[src/rtl/regfile_scoreboard.sv]
// Integer register file with N read / M write ports, optional write bypass,
// and a per-register busy scoreboard feeding hazard stalls to issue.
module regfile_scoreboard #(
  parameter  int XLEN   = 32,
  parameter  int NREG   = 32,
  parameter  int NRD    = 2,
  parameter  int NWR    = 1,
  parameter  int BYPASS = 1,
  localparam int AW     = $clog2(NREG)
) (
  input  logic                clk,
  input  logic                reset,
  input  logic [NRD*AW-1:0]   raddr,
  output logic [NRD*XLEN-1:0] rdata,
  output logic [NRD-1:0]      rbusy,
  input  logic [NWR-1:0]      reg_wr,
  input  logic [NWR*AW-1:0]   waddr,
  input  logic [NWR*XLEN-1:0] wdata,
  input  logic                issue_vld,
  input  logic [AW-1:0]       issue_rd,
  output logic                stall,
  output logic [AW:0]         busy_cnt
);

  localparam logic [AW:0] CNT_ONE = {{AW{1'b0}}, 1'b1};

  logic [XLEN-1:0] rf_q [NREG];
  logic [NREG-1:0] busy_q;
  logic [NREG-1:0] busy_d;
  logic [AW:0]     cnt_q;
  logic [AW:0]     cnt_d;
  logic [AW:0]     inc;
  logic [AW:0]     dec;

  logic [NREG-1:0] wen;
  logic [XLEN-1:0] wval [NREG];
  logic            set;

  // Ascending port order lets the highest-index writer win.
  always_comb begin
    for (int r = 0; r < NREG; r++) begin
      wen[r]  = 1'b0;
      wval[r] = '0;
    end
    for (int w = 0; w < NWR; w++) begin
      if (!reset && reg_wr[w] && waddr[w*AW +: AW] != '0) begin
        wen[waddr[w*AW +: AW]]  = 1'b1;
        wval[waddr[w*AW +: AW]] = wdata[w*XLEN +: XLEN];
      end
    end
  end

  assign set = issue_vld && !reset && issue_rd != '0;

  // A new producer supersedes a retiring one, so set is applied last.
  always_comb begin
    busy_d = busy_q;
    for (int r = 1; r < NREG; r++) begin
      if (wen[r]) busy_d[r] = 1'b0;
    end
    if (set) busy_d[issue_rd] = 1'b1;
    busy_d[0] = 1'b0;
  end

  always_comb begin
    inc = '0;
    dec = '0;
    for (int r = 1; r < NREG; r++) begin
      if (busy_d[r] && !busy_q[r]) inc = inc + CNT_ONE;
      if (!busy_d[r] && busy_q[r]) dec = dec + CNT_ONE;
    end
    cnt_d = cnt_q + inc - dec;
  end

  always_ff @(posedge clk or posedge reset) begin
    if (reset) begin
      for (int r = 0; r < NREG; r++) rf_q[r] <= '0;
      busy_q <= '0;
      cnt_q  <= '0;
    end else begin
      for (int r = 1; r < NREG; r++) begin
        if (wen[r]) rf_q[r] <= wval[r];
      end
      busy_q <= busy_d;
      cnt_q  <= cnt_d;
    end
  end

  for (genvar i = 0; i < NRD; i++) begin : g_rd
    logic [AW-1:0] ra;
    logic          hit;
    assign ra  = raddr[i*AW +: AW];
    assign hit = (BYPASS != 0) && wen[ra];
    always_comb begin
      rdata[i*XLEN +: XLEN] = '0;
      rbusy[i]              = 1'b0;
      if (ra != '0) begin
        if (hit) begin
          rdata[i*XLEN +: XLEN] = wval[ra];
        end else begin
          rdata[i*XLEN +: XLEN] = rf_q[ra];
          rbusy[i]              = busy_q[ra];
        end
      end
    end
  end

  assign stall    = |rbusy;
  assign busy_cnt = cnt_q;

endmodule

[config.mk]
export PLATFORM = asap7
export DESIGN_NAME = regfile_scoreboard
export DESIGN_NICKNAME = d
export VERILOG_FILES = /design/src/rtl/regfile_scoreboard.sv
export SDC_FILE = /design/constraint.sdc
export NUM_CORES = 2
export LEC_CHECK = 0
export CAP_MARGIN = 20
export CORE_MARGIN = 0.75
export CORE_UTILIZATION = 64
export CORNER = WC
export DETAILED_ROUTE_END_ITERATION = 7
export DONT_BUFFER_PORTS = 1
export PLACE_DENSITY = 0.82
export SLEW_MARGIN = 20
export SYNTH_ARGS = -nofsm -noshare
export SYNTH_HDL_FRONTEND = slang
export SYNTH_SLANG_ARGS = --single-unit
[constraint.sdc]
# times in ps, capacitances in fF
create_clock -name clk -period 3130 [get_ports clk]
set_clock_uncertainty 10 [all_clocks]
set_input_delay 626 -clock clk [delete_from_list [all_inputs] [get_ports clk]]
set_output_delay 626 -clock clk [all_outputs]
set_load 10 [all_outputs]
### Yosys cells after proc, flatten, opt, wreduce, memory -nomap -nowiden

Index checks and enable logic that the tools add are counted.

* bits of input ports: 56
* output and inout port bits: 73
* bits in registers: 1029
* word-level logic and storage cells: 377

* $add $sub $neg: 62
* bitwise gates (word level): 5
* mux-type cells: 130
* reduce and logical (&&, ||, !) cells: 137
* $lt $le $gt $ge: 10

Operators with widths (number)
* $and A1024 B1024 Y1024: 1
* $mux W1024: 1
* $bmux W32 S5: 4
* $mux W32: 15
* $add A6 B1 Y6 const B: 60
* $mux W6: 60
* $demux W32 S5: 1
* $logic_and A1 B1 Y1: 69
* $logic_not A1 Y1: 63
* $mux W1: 43
* $or A32 B32 Y32: 1
* $lt A5 B6 Y1 const B: 4
* $bmux W1 S5: 4
* $reduce_bool A5 Y1: 4
* $ge A6 B6 Y1 const B: 3
* $not A5 Y6: 3
* $demux W1 S5: 2
* $ge A5 B1 Y1 const B: 2
* $add A6 B6 Y6: 1
* $lt A6 B1 Y1 const B: 1
* $sub A6 B6 Y6: 1
* $reduce_or A2 Y1: 1

### Longest topological paths before layout

* depth after elaboration: 72
* depth in mapped cells: 14
* depth with buffers taken out: 12

### Worst setup path before layout

No wires, ideal clock.

* kind: input -> output
* start point: in reset
* end point: out rdata[14]
* slack: 348.2 ps
* stages on the path: 12
* buffers on the path: 3
* arrival time: 2145.8 ps
* data required time: 2494.0 ps
* cell sequence: INVx3 > BUFx6f > AND4x2 > BUFx6f > AND2x2 > AO21x1 > OA21x2 > AO21x2 > NAND2x2 > BUFx3 > OA211x2 > AO21x1

* longest elaborated chain between the ends: 9
* elaborated cells between the ends (all ways): 12
* classes of those cells: mux (9); reduce/logical (3)

RTL lines
* from (decl): line 12 `input logic reset,`
* $logic_not A1 Y1 (no line) (*)
* $logic_and A1 B1 Y1 (*) (2 in a row): line 46 `if (!reset && reg_wr[w] && waddr[w*AW +: AW] != '0) begin`
* $mux W1024: line 46
* $bmux W32 S5: line 99 `rdata[i*XLEN +: XLEN] = wval[ra];`
* $mux W32 (implied by the code) (2 in a row): line 99
* $mux W32 (*): line 98 `if (hit) begin`
* $mux W32 (*): line 97 `if (ra != '0) begin`
* to (decl): line 14 `output logic [NRD*XLEN-1:0] rdata,`

Mark *: on every way between the ends. The rest lies on a longest branch, timed or not. The select of a mux whose other input is x is not followed.

### Worst setup path after layout

* start point: in raddr[1]
* end point: out stall

* longest elaborated chain between the ends: 5
* elaborated cells between the ends (all ways): 8
* classes of those cells: mux (6); reduce/logical (2)

RTL lines
* from (decl): line 13 `input logic [NRD*AW-1:0] raddr,`
* $bmux W1 S5 (on tied branches): line 102, 93
* $mux W1 (on tied branches): line 102, 93
* $mux W1: line 98
* $mux W1 (*): line 97
* named net rbusy[0]: line 15 `output logic [NRD-1:0] rbusy,`
* $reduce_or A2 Y1 (*): line 108 `assign stall = |rbusy;`
* to (decl): line 21 `output logic stall,`

Mark *: on every way through the listed nets, which the timed path passes. The rest lies on a longest branch. The select of a mux whose other input is x is not followed.

==> flow_summary.json <==
{
  "outcome": "finished with violations",
  "failed_checks": "slew limit",
  "worst_setup_hold_path_clk_slew_ps": 24,
  "design.portCount": 129,
  "max-cap-violations": 0,
  "worstSetupEndpointType": "primary output",
  "worst-slew-pin-transition_ps": 339.2,
  "grt_util_all_layers_pct": 21.64,
  "drtIter0Drc": 3363,
  "detail_route.drc_violations": 0,
  "height_of_the_chip_um": 40.97,
  "syn-instance-count": 8006,
  "ys_async_sr_fraction_pct": 100.0,
  "row_count": 145,
  "fillers": 8004,
  "whs_ps": 79.25,
  "drtAntennaViolNets": 0,
  "syn_avg_cell_area_um2": 0.1245,
  "cts_post_setup_buffers_inserted": 0,
  "first_global_vias": 69730,
  "route.final.wire_length_mm": 31.25,
  "syn2layout_area_growth_pct": 4.677,
  "place_hpwl_mm": 17.37,
  "crit_family": "simple AND/OR/NAND/NOR gates",
  "numClockSinks": 1029,
  "floorplan.initialDensity_pct": 64.59,
  "gp_congestion": 0.6295,
  "final.setup.tns_ps": 0,
  "port-buffer-count": 0,
  "mappedNetlistArea_um2": 996.8,
  "most-common-layout-cells": "AO21x1, OA211x2, DFFASRHQNx1, TIEHIx1, NAND2x1",
  "first_pass_iteration_count_of_the_detailed_router": 6,
  "worst_setup_start_kind": "primary input",
  "finalPower_mw": 0.8706,
  "routed_via_density": 9.453,
  "timing.reg2reg.setup_slack_ps": 2437,
  "cp.required_ps": 2494,
  "cts.htree.levels": 2,
  "wl_m4_mm": 7.471,
  "cp_common_cell": "BUFx24",
  "m3RoutedLength_mm": 14.56,
  "ys.flop_type": "DFFASRHQNx1",
  "wirelength_m2_mm": 7.545,
  "cp_cell_sequence": "BUFx24 > BUFx24 > BUFx24 > BUFx24 > INVx1 > AND2x2 > AND4x1 > OR3x1 > AND2x2 > OR3x1 > BUFx2 > NAND2x2 > BUFx2 > AND3x1 > OR2x2",
  "postCtsResizedCells": 0,
  "crit_cells": 15,
  "crit_path_max_incr_delay_ps": 131,
  "synth_top_cell_by_area": "DFFASRHQNx1",
  "final.period_utilization_pct": 80.15,
  "worstSetupStartpoint": "raddr[1]",
  "slew_viol_final": 21,
  "setup_violations": 0,
  "clock-root-buffer": "BUFx8",
  "power.density_cell_area_mw_per_mm2": 834.3,
  "worstSetupEndpoint": "stall",
  "cts_tree": "built",
  "crit_path_max_fanout": 139,
  "grt_first_pass_wirelength_mm": 43.90,
  "detailroute.via_count": 83349,
  "critical_path.n_buffers_inverters": 7,
  "die_w_um": 40.97,
  "power.ir.vdd_worst_v": 0.0004530,
  "final_common_cell": "AO21x1",
  "crit_arrival_ps": 1873,
  "hold_path.class": "flop to flop",
  "synth_seq_area_share_pct": 39.13,
  "antenna_diode_count": 0,
  "critical_path.reg2reg.startpoint": "busy_q[1]",
  "slew-limit-headroom_pct": -5.997,
  "worstReg2RegEnd": "busy_cnt[2]",
  "fin_cells": 8817,
  "fp.dieArea_mm2": 0.001678,
  "placed_cells": 8680,
  "cts.path.max_buffers": 3,
  "clk-insertion-delay-late_ps": 171,
  "synth_largest_type_area_fraction_pct": 39.13,
  "synth_cell_type_count": 50,
  "maximum_number_of_pins_on_one_net_before_global_route_repair": 273,
  "yosys-top-cells-area": "DFFASRHQNx1, OA211x2, AO21x1",
  "hold_violations": 0,
  "drive_gt1_share_pct": 18.61,
  "nNetsFinal": 8466,
  "remaining_global_route_overflow": 0,
  "number_of_register_bits_inferred_by_synthesis": 1029,
  "crit_path_time_final_ps": 2509,
  "synthesis.yosys.warnings": 1,
  "setup_repair_after_global_routing_missed_its_margin": "no",
  "r2r_cell_count": 11,
  "fmax_ghz": 0.3986,
  "timing.setup.critical_path_class": "primary input to primary output",
  "cts_made_buffers": 59,
  "cpMaxStageDelayCell": "AND3x1",
  "coreArea_mm2": 0.001543,
  "wire_per_inst_um": 3.545,
  "leakage_nw": 9749,
  "cts-hold-fix-buffers": 0
}
worst min path at each step:
stage | start | to | cells after the start
2_1_floorplan | busy_cnt[5] | busy_cnt[5] | 1
3_3_place_gp | busy_cnt[5] | busy_cnt[5] | 1
3_5_place_dp | busy_cnt[5] | busy_cnt[5] | 1
4_1_cts | busy_cnt[5] | busy_cnt[5] | 1
5_1_grt | busy_cnt[5] | busy_cnt[5] | 1
6_report | busy_cnt[5] | busy_cnt[5] | 1
flip-flops by register name, summed over array words and instances, names as in the netlist:
signal and count:
busy_cnt 6, busy_q 31, rf_q 992
layout make-up:
type	instances	area [um^2]	share of cell area (%)
multi-input cells	5382	510.9	48.97
flip-flops and latches	1029	390.1	37.38
tie cells	1029	45.01	4.313
inverters	742	32.95	3.158
repair buffers	165	28.55	2.736
clock buffers	95	24.01	2.301
well taps	363	10.59	1.014
clock inverters	12	1.341	0.1285
where the power goes:
group / switching [mW] / total, mW / internal (mW)
registers: 0.0475 / 0.366 / 0.316
logic: 0.129 / 0.265 / 0.129
clock network: 0.112 / 0.240 / 0.128
routing by layer:
metal	part of all wire, %	vias up	global-route usage [%]
M1	-	27309	-
M2	24	43884	47.56
M3	47	10788	42.71
M4	24	1227	10.36
M5	4.6	127	5.900
M6	0.57	14	0.3733
M7	0.22	-	0.4034
metrics by stage:
stage / instance area (um^2) / worst slack, ps / util, %
final: 1043 / 621.3 / 67.61
after global routing: 1043 / 627.9 / 67.61
after CTS: 1033 / 835.0 / 66.97
after detailed placement: 1008 / 800.7 / 65.32
after global placement: 1005 / 809.8 / 65.11
after floorplan: 1042 / 348.2 / -
logic make-up after synthesis:
| group | after synthesis | share of synthesized area (%) |
|---|---|---|
| simple gates | 2822 | 25.07 |
| compound gates | 2546 | 25.95 |
| buf+inv | 1594 | 9.608 |
| flops | 1029 | 39.13 |
| xor+xnor | 12 | 0.2004 |
| fa+ha+maj | 2 | 0.04095 |
| other cells | 1 | 0.004388 |
cells in the mapped netlist, types with 2 or more instances:
cell	number
XNOR2x1	5
OR5x1	6
NAND2x2	3
AO22x1	3
AND2x4	2
AO21x2	20
OR3x1	394
OR2x2	22
AND5x2	3
AOI21x1	2
OA211x2	1031
AND3x1	732
AND4x1	29
NAND3x1	2
BUFx2	816
OA21x2	112
AND2x2	62
AO221x1	14
OA33x2	10
AO21x1	1291
NOR2x1	521
XNOR2x2	6
BUFx6f	10
AO32x1	40
NAND2x1	981
OR4x1	45
OR3x2	4
DFFASRHQNx1	1029
AND5x1	10
BUFx3	25
INVx2	3
OAI21x1	15
AND4x2	3
INVx1	738
FAx1	2
No activity file was read; power rests on OpenSTA's default activity.
